### src/rtl/maj_seq_pkg.sv
// Shared types and constants for the MAJ3 chain sequencer.
package maj_seq_pkg;

    localparam int NUM_PI     = 13;
    localparam int MAX_STAGES = 8;
    localparam int SEL_W      = $clog2(NUM_PI);
    localparam int IDX_W      = $clog2(MAX_STAGES + 1);
    localparam int ADDR_W     = $clog2(MAX_STAGES);

    // Truth table of MAJ3, indexed by {a, b, c}: high when two or more inputs are high.
    localparam logic [7:0] MAJ3_LUT = 8'hE8;

    typedef struct packed {
        logic [SEL_W-1:0] sel_a;
        logic [SEL_W-1:0] sel_b;
        logic [SEL_W-1:0] sel_c;
        logic             inv_a;
        logic             inv_b;
        logic             inv_c;
        logic             use_prev;
    } stage_desc_t;

    typedef enum logic [1:0] {
        IDLE = 2'd0,
        EVAL = 2'd1,
        DONE = 2'd2
    } state_t;

endpackage

### src/rtl/maj_chain_sequencer_if.sv
// Input/output valid-ready handshakes of the MAJ3 chain sequencer.
interface maj_chain_sequencer_if;
    import maj_seq_pkg::*;

    logic              in_valid;
    logic              in_ready;
    logic [NUM_PI-1:0] in_pi;
    logic              out_valid;
    logic              out_ready;
    logic              out_po;

    // Stimulus source and result consumer side.
    modport master (
        output in_valid, in_pi, out_ready,
        input  in_ready, out_valid, out_po
    );

    // Sequencer side.
    modport slave (
        input  in_valid, in_pi, out_ready,
        output in_ready, out_valid, out_po
    );

endinterface

### src/rtl/maj3_unit.sv
// Shared combinational MAJ3 with per-operand complement applied after selection.
module maj3_unit
    import maj_seq_pkg::*;
(
    input  logic a,
    input  logic b,
    input  logic c,
    input  logic inv_a,
    input  logic inv_b,
    input  logic inv_c,
    output logic y
);

    assign y = MAJ3_LUT[{a ^ inv_a, b ^ inv_b, c ^ inv_c}];

endmodule

### src/rtl/maj_chain_sequencer.sv
// Time-multiplexed MAJ3 chain evaluator: one table stage per cycle on one maj3_unit.
// Optional feature: define MAJ_SEQ_TRACE_EN to add the per-stage out_trace port.
module maj_chain_sequencer
    import maj_seq_pkg::*;
(
    input  logic                  clk,
    input  logic                  rst_n,
    input  logic                  cfg_we,
    input  logic [IDX_W-1:0]      cfg_addr,
    input  stage_desc_t           cfg_data,
    input  logic [IDX_W-1:0]      cfg_len,
    maj_chain_sequencer_if.slave  bus,
    output logic                  busy,
    output logic                  err
`ifdef MAJ_SEQ_TRACE_EN
    ,
    output logic [MAX_STAGES-1:0] out_trace
`endif
);

    localparam int SEL_SPAN = 1 << SEL_W;
    localparam logic [SEL_W-1:0] SEL_LIMIT = SEL_W'(NUM_PI);
    localparam logic [IDX_W-1:0] LEN_MAX   = IDX_W'(MAX_STAGES);

    state_t            state;
    logic [IDX_W-1:0]  idx;
    logic [IDX_W-1:0]  len_q;
    logic [NUM_PI-1:0] pi_q;
    logic              acc;
    logic              out_valid_q;
    logic              busy_q;
    logic              err_q;
    stage_desc_t       stage_tbl [MAX_STAGES];

    stage_desc_t       desc;
    logic              op_a;
    logic              op_b;
    logic              op_c;
    logic              sel_bad;
    logic              stage_res;
    logic              len_ok;
    logic              can_accept;
    logic              accept;

    // Out-of-range selects read zero: the vector is zero-extended to the full select span.
    function automatic logic pick(input logic [NUM_PI-1:0] v, input logic [SEL_W-1:0] s);
        logic [SEL_SPAN-1:0] ext;
        ext = SEL_SPAN'(v);
        return ext[s];
    endfunction

    assign len_ok     = (cfg_len != '0) && (cfg_len <= LEN_MAX);
    assign can_accept = (state == IDLE) && len_ok;
    assign accept     = can_accept && bus.in_valid;

    assign desc    = stage_tbl[idx[ADDR_W-1:0]];
    assign op_a    = pick(pi_q, desc.sel_a);
    assign op_b    = pick(pi_q, desc.sel_b);
    assign op_c    = desc.use_prev ? acc : pick(pi_q, desc.sel_c);
    assign sel_bad = (desc.sel_a >= SEL_LIMIT) || (desc.sel_b >= SEL_LIMIT) ||
                     (desc.sel_c >= SEL_LIMIT);

    maj3_unit u_maj3 (
        .a     (op_a),
        .b     (op_b),
        .c     (op_c),
        .inv_a (desc.inv_a),
        .inv_b (desc.inv_b),
        .inv_c (desc.inv_c),
        .y     (stage_res)
    );

    // in_ready is forced low while reset is held, then tracks IDLE and a legal cfg_len.
    assign bus.in_ready  = rst_n && can_accept;
    assign bus.out_valid = out_valid_q;
    assign bus.out_po    = acc;
    assign busy          = busy_q;
    assign err           = err_q;

    // Stage table: written only in IDLE, so an accept on the same edge sees the new entry.
    always_ff @(posedge clk) begin
        if (cfg_we && (state == IDLE) && (cfg_addr < LEN_MAX))
            stage_tbl[cfg_addr[ADDR_W-1:0]] <= cfg_data;
    end

    // Vector and chain length captured at accept; later cfg_len changes do not affect it.
    always_ff @(posedge clk) begin
        if (accept) begin
            pi_q  <= bus.in_pi;
            len_q <= cfg_len;
        end
    end

    // Control FSM: IDLE accepts, EVAL runs one stage per cycle, DONE holds the result.
    always_ff @(posedge clk or negedge rst_n) begin
        if (!rst_n) begin
            state       <= IDLE;
            idx         <= '0;
            acc         <= 1'b0;
            out_valid_q <= 1'b0;
            busy_q      <= 1'b0;
            err_q       <= 1'b0;
        end else begin
            if (cfg_we && (state != IDLE))
                err_q <= 1'b1;
            case (state)
                IDLE: begin
                    if (accept) begin
                        idx    <= '0;
                        acc    <= 1'b0;
                        busy_q <= 1'b1;
                        state  <= EVAL;
                    end
                end
                EVAL: begin
                    acc <= stage_res;
                    idx <= idx + IDX_W'(1);
                    if (sel_bad)
                        err_q <= 1'b1;
                    if (idx == len_q - IDX_W'(1)) begin
                        out_valid_q <= 1'b1;
                        state       <= DONE;
                    end
                end
                DONE: begin
                    if (bus.out_ready) begin
                        out_valid_q <= 1'b0;
                        busy_q      <= 1'b0;
                        state       <= IDLE;
                    end
                end
                default: state <= IDLE;
            endcase
        end
    end

`ifdef MAJ_SEQ_TRACE_EN
    // Per-stage result record, cleared at accept.
    always_ff @(posedge clk or negedge rst_n) begin
        if (!rst_n)
            out_trace <= '0;
        else if (accept)
            out_trace <= '0;
        else if (state == EVAL)
            out_trace[idx[ADDR_W-1:0]] <= stage_res;
    end
`endif

endmodule

### src/flat_wrapper.sv
// flat-port wrapper written by rule: the top's interface ports become plain ports
module maj_chain_sequencer_flat import maj_seq_pkg::*;
  (clk, rst_n, cfg_we, cfg_addr, cfg_data, cfg_len, busy, err, bus_in_valid, bus_in_pi, bus_out_ready, bus_in_ready, bus_out_valid, bus_out_po);
  maj_chain_sequencer_if bus_i ();
  input  logic clk;
  input  logic rst_n;
  input  logic cfg_we;
  input  logic [IDX_W-1:0] cfg_addr;
  input  stage_desc_t cfg_data;
  input  logic [IDX_W-1:0] cfg_len;
  output logic busy;
  output logic err;
  input wire logic [$bits(bus_i.in_valid)-1:0] bus_in_valid;
  input wire logic [$bits(bus_i.in_pi)-1:0] bus_in_pi;
  input wire logic [$bits(bus_i.out_ready)-1:0] bus_out_ready;
  output wire logic [$bits(bus_i.in_ready)-1:0] bus_in_ready;
  output wire logic [$bits(bus_i.out_valid)-1:0] bus_out_valid;
  output wire logic [$bits(bus_i.out_po)-1:0] bus_out_po;
  assign bus_i.in_valid = bus_in_valid;
  assign bus_i.in_pi = bus_in_pi;
  assign bus_i.out_ready = bus_out_ready;
  assign bus_in_ready = bus_i.in_ready;
  assign bus_out_valid = bus_i.out_valid;
  assign bus_out_po = bus_i.out_po;
  maj_chain_sequencer u_core (.clk(clk), .rst_n(rst_n), .cfg_we(cfg_we), .cfg_addr(cfg_addr), .cfg_data(cfg_data), .cfg_len(cfg_len), .bus(bus_i), .busy(busy), .err(err));
endmodule
### config.mk
export PLATFORM = asap7
export DESIGN_NAME = maj_chain_sequencer_flat
export DESIGN_NICKNAME = d
export VERILOG_FILES = /design/src/rtl/maj_seq_pkg.sv /design/src/rtl/maj_chain_sequencer_if.sv /design/src/rtl/maj3_unit.sv /design/src/rtl/maj_chain_sequencer.sv /design/src/flat_wrapper.sv
export SDC_FILE = /design/constraint.sdc
export NUM_CORES = 1
export LEC_CHECK = 0
export BUFFER_PORTS_ARGS = -buffer_cell BUFx2_ASAP7_75t_R
export CAP_MARGIN = 10
export CORE_AREA = 1 1 20.9 16.1
export CORNER = BC
export CTS_CLUSTER_SIZE = 28
export DETAILED_ROUTE_END_ITERATION = 6
export DIE_AREA = 0 0 21.9 17.1
export PLACE_DENSITY = 0.61
export RECOVER_POWER = 25
export SYNTH_ARGS = -nofsm -noshare
export SYNTH_HDL_FRONTEND = slang
export SYNTH_SLANG_ARGS = --single-unit
export TNS_END_PERCENT = 30
### constraint.sdc
# times in ps, capacitances in fF
create_clock -name clk -period 450 [get_ports clk]
set_clock_uncertainty 15 [all_clocks]
set_input_delay 67.5 -clock clk [delete_from_list [all_inputs] [get_ports clk]]
set_output_delay 67.5 -clock clk [all_outputs]
set_load 10 [all_outputs]
== Word level (Yosys, flattened, before mapping) ==
Memory sizes are Yosys's and may differ from the RTL's.
Index checks and enable logic that the tools add are counted.
Cells by class
  $add $sub $neg: 2
  order comparisons: 9
  eq/ne operators: 6
  mux-type cells: 26
  bitwise gates (word level): 3
  reduce and logical (&&, ||, !) cells: 19
Operators with widths (number)
  $lt A4 B5 Y1 const B: 3
  $mux W1: 14
  $bmux W1 S4: 3
  $ge A4 B4 Y1 const B: 3
  $reduce_and A3 Y1: 3
  $pmux W4 S2: 1
  $reduce_bool A2 Y1: 4
  $logic_and A1 B1 Y1: 7
  $mux W2: 3
  $pmux W1 S2: 3
  $pmux W2 S3: 1
  $add A4 B1 Y4 const B: 1
  $eq A4 B4 Y1: 1
  $le A4 B4 Y1 const B: 1
  $lt A3 B4 Y1 const B: 1
  $lt A4 B4 Y1 const B: 1
  $mux W4: 1
  $ne A2 B1 Y1 const B: 2
  $reduce_bool A4 Y1: 1
  $sub A4 B1 Y4 const B: 1
  $xor A1 B1 Y1: 3
  $eq A2 B1 Y1 const B: 1
  $eq A2 B2 Y1 const B: 1
  $logic_not A2 Y1: 1
  3 further kinds: 4
Storage, ports and cells
  register bits: 27
  RAM bits: 128
  bits in read-only memories: 8
  output and inout port bits: 5
  memories kept: 2
Memories
  u_core.stage_tbl: words 8, width 16, read ports 1, clocked after Yosys merged registers in 0, wr ports 1, RTL line maj_chain_sequencer.sv:33  | stage_desc_t stage_tbl [MAX_STAGES];
  (no name shown): words 8, width 1, read ports 1, clocked after Yosys merged registers in 0, wr ports 0, RTL line maj3_unit.sv:14  | assign y = MAJ3_LUT[{a ^ inv_a, b ^ inv_b, c ^ inv_c}];

== Logic depth before layout (Yosys ltp) ==
Gate-level depths: netlist of the first run.
An unclocked memory read counts as a cell.
  depth in word-level cells: 8
  gate-level depth with buffers: 12
  depth with buffers taken out: 9

== By module ==
Synthesis of the first run repeated with hierarchy kept, for this count alone.
Second synthesis, totals
  cell total of the unflattened synthesis: 895
  area total of the unflattened synthesis: 111.522 µm²
By module, submodules not included
  maj_chain_sequencer: instances 1, cells each 891, area an instance 110.881 µm², seq. area each 46.073 µm²
  maj3_unit: instances 1, cells each 4, area an instance 0.642 µm², seq. area each 0.000 µm²

== Worst setup path after synthesis of the first run ==
No wires, ideal clock.
  path type: register to register
  start: register u_core.idx[1]
  end: register u_core.acc (netlist: u_core.bus.out_po)
  library setup time: 14.7 ps
  arrival: 275.9 ps
  data required time: 420.3 ps
  setup slack: 144.4 ps
  stages on the path, launching flop included: 12
  clock period less this slack: 305.6 ps
  cells stage by stage: DFFASRHQNx1 -> BUFx6f -> BUFx12f -> BUFx3 -> OA211x2 -> OR3x1 -> AO21x1 -> AO33x2 -> OR4x1 -> NAND3x1 -> AO32x1 -> AO31x2
On the way
  longest elaborated chain between the ends: 8
Ends and longest elaborated chain
  start, declared: RTL line maj_chain_sequencer.sv:26  | logic [IDX_W-1:0] idx;
  start signal, assigned: RTL line maj_chain_sequencer.sv:117  | idx <= idx + IDX_W'(1);
  $mem_v2 Z8 W16 (*)
  $bmux W1 S4: RTL line maj_chain_sequencer.sv:49  | return ext[s];
  $mux W1 (not written as such): RTL line maj_chain_sequencer.sv:49
  $mux W1: RTL line maj_chain_sequencer.sv:59  | assign op_c = desc.use_prev ? acc : pick(pi_q, desc.sel_c);
  $xor A1 B1 Y1: RTL line maj3_unit.sv:14
  $mem_v2 Z8 W1 (*)
  $mux W1 (not written as such) (*): RTL line maj3_unit.sv:14
  $pmux W1 S2 (*): RTL line maj_chain_sequencer.sv:106  | case (state)
  end signal, assigned: RTL line maj_chain_sequencer.sv:116  | acc <= stage_res;
  end, declared: RTL line maj_chain_sequencer.sv:29  | logic acc;
Every way passes the cells marked *; elsewhere a longest branch is shown, timed or not. The select of a mux whose other input is x is not followed.
A chain may end at the register's enable or synchronous reset.

== Worst setup path in the final report of the first run ==
Ends and elaborated chain as after synthesis.

==> results of run 1 <==
[per-stage QoR]
step | hold slack [ps] | instances
3_5_place_dp | 29.6 | 1062
5_1_grt | 1.17 | 1112
6_report | 5.04 | 1112
2_1_floorplan | 28.6 | 948
3_3_place_gp | 30.0 | 1062
4_1_cts | 0.0765 | 1109
[cells in the mapped netlist, types with 5 or more instances]
cell / count / area (µm²)
NOR3x1: 12 / 1.92
NOR2x1: 118 / 10.3
OR4x1: 7 / 0.714
INVx1: 91 / 3.98
OA21x2: 47 / 4.80
AND5x1: 6 / 0.700
BUFx3: 9 / 0.787
AOI21x1: 5 / 0.583
OR3x1: 48 / 4.20
AO21x1: 139 / 12.2
AND4x1: 7 / 0.714
BUFx2: 43 / 3.13
AND3x1: 15 / 1.31
OA211x2: 65 / 7.58
NAND2x1: 108 / 9.45
DFFASRHQNx1: 10 / 3.79
AND2x2: 18 / 1.57
DFFHQNx1: 145 / 42.3
[power by group]
group          internal [mW]  leakage, nW  total, mW  switching (mW)
Combinational          0.909         48.6       1.74           0.828
Clock                  0.336         5.45      0.550           0.214
Sequential              1.01         22.5       1.24           0.229
[per-layer routing]
metal,up-vias,share of wire,track usage
M7,-,0,0
M6,0,0,0
M5,0,0.027,0.0217
M4,68,0.092,0.0265
M3,439,0.43,0.141
M2,4432,0.46,0.214
M1,3274,-,-
[how the worst max path moves through the flow]
| stage | from | cells after the start | end | slack, ps |
|---|---|---|---|---|
| detailed placement | u_core.idx[0]$_DFFE_PN0P_ | 9 | u_core.bus.out_po$_DFFE_PN0P_ | 105 |
| floorplan | u_core.idx[1]$_DFFE_PN0P_ | 11 | u_core.bus.out_po$_DFFE_PN0P_ | 144 |
| global placement | u_core.idx[0]$_DFFE_PN0P_ | 9 | u_core.bus.out_po$_DFFE_PN0P_ | 105 |
| CTS | u_core.idx[1]$_DFFE_PN0P_ | 10 | u_core.bus.out_po$_DFFE_PN0P_ | 104 |
| finish | u_core.idx[1]$_DFFE_PN0P_ | 10 | u_core.bus.out_po$_DFFE_PN0P_ | 96 |
| global route | u_core.idx[1]$_DFFE_PN0P_ | 10 | u_core.bus.out_po$_DFFE_PN0P_ | 91 |
[cell usage in the layout (no fill, tap or decap), types with 4 or more instances in the layout]
cell type,netlist,routed
DFFHQNx1,145,145
AO21x1,139,139
NOR2x1,118,118
NAND2x1,108,108
INVx1,91,91
BUFx2,43,69
OA211x2,65,65
OR3x1,48,48
OA21x2,47,47
AND2x2,18,18
BUFx10,0,16
AND3x1,15,15
BUFx3,9,13
NOR3x1,12,12
DFFASRHQNx1,10,10
TIEHIx1,1,10
AND4x1,7,7
OR4x1,7,7
AND5x1,6,6
AOI21x1,5,5
XNOR2x2,4,4
OR2x2,4,4
OAI21x1,4,4
AOI211x1,4,4
NAND3x1,4,4
AO33x2,4,4
[critical path, stage by stage (launching register included)]
cell         delay [ps]
DFFASRHQNx1          65
BUFx3                37
NAND2x1              14
OA211x2              21
OR3x1                24
AOI211x1             30
AO33x2               41
OA211x2              23
OR4x1                29
AO32x1               26
AO31x2               14
[cell type report]
cell class	instances	area share
clock buffer	25	0.0412
clock inverter	5	0.00412
inverter	93	0.0322
multi-input combinational	633	0.483
sequential	155	0.362
tap	110	0.0252
tie	10	0.00343
timing repair buffer	81	0.0490
[logic make-up after synthesis]
logic type | after synthesis | share of synthesized area
AOI/OAI and AO/OA | 278 | 0.245
xor gates and xnor gates | 5 | 0.00688
and+or+nand+nor | 350 | 0.276
buffers and inverters | 150 | 0.0761
other | 1 | 0.000375
DFF | 155 | 0.395
[sequential cells by signal, summed over array words and instances, names as in the netlist]
| name | count |
|---|---|
| u_core.bus.out_po | 1 |
| u_core.bus.out_valid | 1 |
| u_core.busy | 1 |
| u_core.err | 1 |
| u_core.idx | 4 |
| u_core.len_q | 4 |
| u_core.pi_q | 13 |
| u_core.stage_tbl | 128 |
| u_core.state | 2 |
==> impl_metrics.yaml, run 1 <==
yosys:
  synth_warnings: 1
  syn_inst: 939
  ys_async_sr_fraction: 0.0645
  synthDistinctLibCells: 37
  postSynthAreaPerCell_um2: 0.124
  synth.yosys.seq_area_share: 0.395
  netlist_area_um2: 117
  synthFlopType: "DFFHQNx1"
  ys_seq_elements: 155
die:
  die-area_um2: 374
  ios: 47
  die_y_um: 17.1
  start_util: 0.395
  coreArea_um2: 295
  die_width_um: 21.9
  rows: 55
routing:
  drt-total-wl_um: 2510
  m3_length_um: 1070
  drt_iter0_drc: 206
  dr.pass1.iters: 4
  postRouteAntennaNets: 0
  wl_m4_um: 230
  wl_per_cell_um: 2.26
  wl_m2_um: 1140
  via_per_inst: 7.39
  drc: 0
  vias: 8213
clock_network:
  cts_htree_levels: 4
  hold_buffers: 17
  cts_buffer_depth: 2
  cts_buffers: 17
  clk_pin_slew_worst_paths_ps: 14
  cts_resized: 0
  cts_tree: "done"
  clockRootBuffer: "BUFx4"
  cts_sinks: 155
  postCtsSetupBuffers: 0
  clk_latency_ps: 64
global_route:
  grt_pass1_vias: 7269
  grt_pass1_wl_um: 3850
  grt_use_total: 0.0817
  grt_overflow: 0
  grt_start_max_net_pins: 56
place:
  dpl-instance-area_um2: 120
  io_buffer_count: 46
  gp_congestion: 0.589
  pre_cts_slack_ps: 105
  dp.final_hpwl_um: 1720
critical_path:
  r2r-start: "u_core.idx[1]$_DFFE_PN0P_"
  critical_path_class: "reg -> reg"
  cp.required_ps: 494
  worstPathArrival_ps: 398
  endpoint_kind: "flop"
  crit_path_max_fanout: 23
  critPathLaunchType: "flop"
  reg2regPathDepth: 10
  ff2ff_setup_slack_ps: 96
  reg2reg_to: "u_core.bus.out_po$_DFFE_PN0P_"
finish:
  syn2layout_area_growth_pct: 9.31
  multi_input_area_um2: 61.6
  regArea_um2: 46.1
  final_area_um2: 127
  fin_util: 0.432
  fillers: 1526
  nNetsFinal: 1033
  drive_gt1_frac: 0.261
  diodes: 0
timing:
  hold_viol: 0
  fin_ws_ps: 95.7
  rsz0062_at_grt: "false"
  drv_slew: 0
  relSlewSlack: 0.566
  fin_tns_setup_ps: 0
  max_freq_mhz: 2820
  setup_viol: 0
  fin_crit_sh: 0.787
  worstMarginPinSlew_ps: 139
  timing.final.crit_period_ps: 354
pwr:
  power_mw: 3.53
  power.density_nw_per_um2: 27700
  ir_drop_uv: 6100
  leakage_nw: 76.6
hold_path:
  min_to: "u_core.len_q[3]$_DFFE_PP_"
  hp-class: "in -> reg"
  hold_depth: 2
  hp-start: "cfg_len[3]"
run_status:
  status: "finished clean"
flow_run:
  drv_cap: 0
Note: power is estimated with default switching activity, not from simulation.
==> run 2, diff against run 1 <==
Settings changed: ABC_AREA set to 1, CORE_AREA 1 1 20.9 16.1 to 1 1 21.5 16.6, DIE_AREA 0 0 21.9 17.1 to 0 0 22.5 17.6, PLACE_DENSITY 0.61 to 0.63.
Clock period 450 ps to 320 ps, I/O delays scaled along.
==> impl_metrics.yaml, run 2 <==
timing:
  hold_viol: 0
  setup_viol: 0
  rsz0062_at_grt: "false"
  worstMarginPinSlew_ps: 137
  max_freq_mhz: 3230
  relSlewSlack: 0.572
  fin_crit_sh: 0.969
  timing.final.crit_period_ps: 310
  fin_tns_setup_ps: 0
  drv_slew: 0
  fin_hold_ws_ps: 2.73
  fin_ws_ps: 10.0
yosys:
  yosysMostFrequentCell: "INVx1"
  synthDistinctLibCells: 32
  synth.yosys.seq_area_share: 0.371
  ys_async_sr_fraction: 0.0645
  postSynthAreaPerCell_um2: 0.120
  synth_top_area_frac: 0.340
  synthFlopType: "DFFHQNx1"
  synth_area_leaders: "DFFHQNx1, NOR2x1, AO21x1"
  yosysTopAreaCell: "DFFHQNx1"
  syn_inst: 1036
  synth_warnings: 1
  ys_top_cells_by_count: "INVx1, DFFHQNx1, NOR2x1"
  ys_seq_elements: 155
  netlist_area_um2: 124
place:
  io_buffer_count: 46
  dp.cells: 1185
  dpl-instance-area_um2: 130
  gp_congestion: 0.581
  pre_cts_slack_ps: 19.9
  dp.final_hpwl_um: 1780
run_status:
  status: "finished clean"
critical_path:
  timing.critical_path.mode_cell: "OAI21x1"
  path_buf_inv: 4
  cp_slowest_stage_delay_ps: 49
  crit_family: "simple AND/OR/NAND/NOR gates"
  cp.required_ps: 353
  critPathLaunchType: "flop"
  crit_path_max_fanout: 12
  path_cells: "BUFx6f > BUFx6f > AND2x2 > NOR2x1 > OAI21x1 > NAND2x2 > NOR2x1 > INVx1 > AOI21x1 > OAI21x1 > NOR2x1 > OAI21x1 > NAND2x1 > INVx1 > OAI21x1 > OAI21x1"
  worstPathArrival_ps: 343
  critPathSlowestCell: "DFFASRHQNx1"
  endpoint_kind: "flop"
  critical_path_class: "reg -> reg"
global_route:
  grt_use_total: 0.0813
  grt_start_max_net_pins: 37
  grt_pass1_wl_um: 4070
  grt_overflow: 0
  grt_util_m2: 0.205
  grt_pass1_vias: 8040
  m4_usage: 0.0197
  top_usage_layer: "M2"
  use_m3: 0.156
finish:
  layout.cells.non_filler: 1277
  final_area_um2: 140
  diodes: 0
  syn2layout_area_growth_pct: 12.7
  drive_gt1_frac: 0.234
  nNetsFinal: 1192
  largest_register_ffs: 128
  fillers: 1566
  layout_common_cells: "INVx1, DFFHQNx1, NOR2x1"
  layout_commonest_cell: "INVx1"
  fin_util: 0.445
routing:
  postRouteAntennaNets: 0
  dr.pass1.iters: 4
  drc: 0
  drt-total-wl_um: 2590
  via_per_inst: 6.83
  wl_per_cell_um: 2.02
  drt_iter0_drc: 188
  vias: 8720
clock_network:
  clk_pin_slew_worst_paths_ps: 13
  cts_tree: "done"
  clk_latency_ps: 64
  cts_buffer_depth: 2
  cts_sinks: 155
  clockRootBuffer: "BUFx4"
  cts_buffers: 17
  cts_htree_levels: 4
die:
  coreArea_um2: 315
  ios: 47
  rows: 57
  die_width_um: 22.5
  start_util: 0.395
  die_y_um: 17.6
  die-area_um2: 396
pwr:
  leakage_nw: 81.3
  ir_drop_uv: 10600
  power.density_nw_per_um2: 36400
  power_mw: 5.10
flow_run:
  drv_cap: 0
hold_path:
  hp-class: "in -> reg"
## run 2: area by class of cell
type                            count  area (µm²)  share of cell area
Clock buffer                       24        4.62              0.0330
Inverter                          152        6.71              0.0479
Timing Repair Buffer              141        11.3              0.0808
Sequential cell                   155        46.1               0.329
Clock inverter                      8       0.642             0.00458
Multi-Input combinational cell    673        67.0               0.478
Tie cell                           10       0.437             0.00312
Tap cell                          114        3.32              0.0237
## run 2: per-layer routing
| layer | wire length (µm) | share of wire |
|---|---|---|
| M7 | 0 | 0 |
| M6 | 0 | 0 |
| M5 | 42 | 0.016 |
| M4 | 146 | 0.056 |
| M3 | 1180 | 0.46 |
| M2 | 1210 | 0.47 |
## run 2: worst paths after layout
check | start | end | slack [ps] | cells past startpoint
min in group asynchronous | rst_n | u_core.busy$_DFFE_PN0P_ | 5 | 4
worst min-delay path | cfg_data[10] | u_core.stage_tbl[2][10]$_DFFE_PP_ | 3 | 3
worst min register to register | u_core.busy$_DFFE_PN0P_ | u_core.busy$_DFFE_PN0P_ | 24 | 1
max in group asynchronous | rst_n | u_core.idx[2]$_DFFE_PN0P_ | 268 | 4
worst max-delay path | u_core.idx[1]$_DFFE_PN0P_ | u_core.bus.out_po$_DFFE_PN0P_ | 10 | 16
worst max register to register | u_core.idx[1]$_DFFE_PN0P_ | u_core.bus.out_po$_DFFE_PN0P_ | 10 | 16
## run 2: cell families (layout without fill, tap and decap cells)
| group | Yosys count | after routing | share of synthesized area |
|---|---|---|---|
| buffers and inverters | 207 | 325 | 0.0902 |
| and+or+nand+nor | 304 | 304 | 0.223 |
| DFF | 155 | 155 | 0.371 |
| xor gates and xnor gates | 7 | 7 | 0.00903 |
| AOI/OAI and AO/OA | 362 | 362 | 0.307 |
| other | 1 | 10 | 0.000352 |
## run 2: report_power, final
| part | internal (mW) | switching [mW] | total, mW | leakage (nW) |
|---|---|---|---|---|
| Clock | 0.414 | 0.300 | 0.714 | 4.82 |
| Combinational | 1.12 | 1.55 | 2.67 | 53.4 |
| Sequential | 1.44 | 0.269 | 1.71 | 23.1 |
## run 2: tightest hold or removal path, cell delays in order
cell and delay [ps]:
BUFx2 11, BUFx2 16, OA21x2 17
## run 2: repair_timing
item	CTS	global route
hold buffers	58	2
gates resized for setup	0	0
endpoints found under the hold margin	87	4
setup buffers	0	0
==> run 3, diff against run 2 <==
Settings changed: CORE_AREA 1 1 21.5 16.6 to 1 1 21.2 16.4, DIE_AREA 0 0 22.5 17.6 to 0 0 22.2 17.4, PLACE_DENSITY 0.63 to 0.61, SYNTH_HIERARCHICAL set to 1, SYNTH_MINIMUM_KEEP_SIZE set to 0.
Clock period 320 ps to 330 ps, I/O delays scaled along.
==> impl_metrics.yaml, run 3 <==
clock_network:
  clk_latency_ps: 64
  cts_buffers: 17
  cts_tree: "done"
  cts_buffer_depth: 2
  clk_pin_slew_worst_paths_ps: 13
  clockRootBuffer: "BUFx4"
  cts_htree_levels: 4
  cts_sinks: 155
timing:
  rsz0062_at_grt: "false"
  relSlewSlack: 0.542
  fin_tns_setup_ps: 0
  timing.final.crit_period_ps: 322
  max_freq_mhz: 3110
  setup_viol: 0
  fin_crit_sh: 0.975
  worstMarginPinSlew_ps: 146
  drv_slew: 0
  hold_viol: 0
die:
  rows: 56
  ios: 47
  die-area_um2: 386
  die_width_um: 22.2
  coreArea_um2: 305
  start_util: 0.395
  die_y_um: 17.4
critical_path:
  timing.critical_path.mode_cell: "OAI21x1"
  critPathLaunchType: "flop"
  crit_family: "compound AO/OA/AOI/OAI gates"
  crit_path_max_fanout: 6
  critPathSlowestCell: "DFFASRHQNx1"
  endpoint_kind: "flop"
  critical_path_class: "reg -> reg"
  path_cells: "INVx2 > BUFx4f > NAND2x1 > AO21x1 > AOI21x1 > NOR2x2 > INVx3 > OAI21x1 > OAI21x1 > NOR2x1 > OAI21x1 > XOR2x2 > NAND2x1 > NAND2x2 > AO32x1"
  cp_slowest_stage_delay_ps: 58
  path_buf_inv: 3
  cp.required_ps: 364
  worstPathArrival_ps: 356
yosys:
  netlist_area_um2: 120
  synthFlopType: "DFFHQNx1"
  yosysMostFrequentCell: "DFFHQNx1"
  synth_area_leaders: "DFFHQNx1, AO21x1, NOR2x1"
  synth_top_area_frac: 0.352
  ys_async_sr_fraction: 0.0645
  synth_warnings: 34
  yosysTopAreaCell: "DFFHQNx1"
  synth.yosys.seq_area_share: 0.383
  syn_inst: 987
  ys_top_cells_by_count: "DFFHQNx1, AO21x1, NOR2x1"
  ys_seq_elements: 155
  synthDistinctLibCells: 34
  postSynthAreaPerCell_um2: 0.122
finish:
  syn2layout_area_growth_pct: 14.8
  drive_gt1_frac: 0.255
  largest_register_ffs: 128
  fillers: 1589
  layout_common_cells: "DFFHQNx1, AO21x1, NOR2x1"
  layout_commonest_cell: "DFFHQNx1"
  nNetsFinal: 1144
  layout.cells.non_filler: 1227
  diodes: 0
routing:
  drt-total-wl_um: 2540
  wl_m2_um: 1200
  dr.pass1.iters: 4
  drc: 0
  highest_layer: "M5"
  wl_per_cell_um: 2.07
  via_per_inst: 6.96
  wl_m4_um: 181
  postRouteAntennaNets: 0
  drt_iter0_drc: 221
  m3_length_um: 1110
  vias: 8537
global_route:
  grt_overflow: 0
  grt_pass1_wl_um: 3890
  grt_use_total: 0.0813
  grt_pass1_vias: 7533
  grt_start_max_net_pins: 41
pwr:
  power_mw: 4.98
  power.density_nw_per_um2: 36000
  ir_drop_uv: 7980
  leakage_nw: 81.9
place:
  io_buffer_count: 46
  dp.cells: 1137
  dp.final_hpwl_um: 1750
  gp_congestion: 0.570
run_status:
  status: "finished clean"
flow_run:
  drv_cap: 0
hold_path:
  hp-class: "in -> reg"
==> run 3: cell count changes after synthesis, sizes merged, moves of 4 or more <==
cell,delta
AND3,+5
INV,-18
AO21,+15
NOR2,-8
AOI22,-4
AOI21,-29
OAI21,-15
==> run 3: worst register-to-register path, delay by kind of cell, from the launching register on <==
| family | cells | stage delay [ps] |
|---|---|---|
| xor+xnor | 1 | 28 |
| simple gates | 5 | 61 |
| flops | 1 | 58 |
| compound gates | 6 | 80 |
| buf+inv | 3 | 67 |
==> run 3: final timing paths <==
path	endpoint	cells past startpoint	slack (ps)	startpoint
setup / recovery	u_core/bus.out_po$_DFFE_PN0P_	15	8	u_core/idx[0]$_DFFE_PN0P_
hold / removal	u_core/stage_tbl[5][6]$_DFFE_PP_	3	3	cfg_data[6]
setup reg to reg	u_core/bus.out_po$_DFFE_PN0P_	15	8	u_core/idx[0]$_DFFE_PN0P_
hold reg to reg	u_core/stage_tbl[2][0]$_DFFE_PP_	2	30	u_core/stage_tbl[2][0]$_DFFE_PP_
max in group asynchronous	u_core/state[1]$_DFFE_PN0P_	4	277	rst_n
min in group asynchronous	u_core/idx[3]$_DFFE_PN0P_	4	8	rst_n
==> run 3: area by class of cell <==
cell class / instances / area [µm²] / area share
clock inverter: 4 / 0.539 / 0.00391
timing repair buffer: 140 / 12.3 / 0.0890
multi-input combinational: 644 / 63.6 / 0.460
clock buffer: 28 / 5.92 / 0.0429
inverter: 134 / 5.98 / 0.0433
sequential: 155 / 46.1 / 0.334
tie: 10 / 0.437 / 0.00317
tap: 112 / 3.27 / 0.0237
==> run 3: where the power goes <==
group	leakage, nW	switching, mW	internal, mW
combinational	52.9	1.39	1.16
sequential	23.1	0.235	1.39
clock	5.89	0.293	0.508
==> run 3: logic make-up (layout without fill, tap and decap cells) <==
logic type,after synthesis,in the layout,share of synthesized area
compound gates,337,337,0.291
other cells,1,10,0.000364
xor+xnor,9,9,0.0120
buf+inv,187,306,0.0882
simple gates,298,298,0.226
flops,155,155,0.383
==> run 3: repair_timing <==
action	4_1_cts	5_1_grt
endpoints found under the setup margin	1	1
resized for setup	1	9
setup buffers	0	8
cloned	0	2
endpoints found under the hold margin	83	6
pin swaps	0	3
hold buffers	46	2
==> run 3: per-layer routing <==
| metal | GRT usage | vias to the layer above |
|---|---|---|
| M1 | - | 3410 |
| M2 | 0.215 | 4721 |
| M3 | 0.144 | 351 |
| M4 | 0.0222 | 55 |
| M5 | 0.0186 | 0 |
| M6 | 0 | 0 |
| M7 | 0 | - |
==> run 3: stage by stage <==
stage	hold slack (ps)	worst slack (ps)	utilization	area, µm²
3_3_place_gp	29.1	7.43	0.416	127
6_report	3.16	8.13	0.453	138
5_1_grt	0.818	0.00844	0.453	138
4_1_cts	0.336	5.81	0.448	136
2_1_floorplan	17.6	32.8	-	121
3_5_place_dp	29.1	3.68	0.416	127
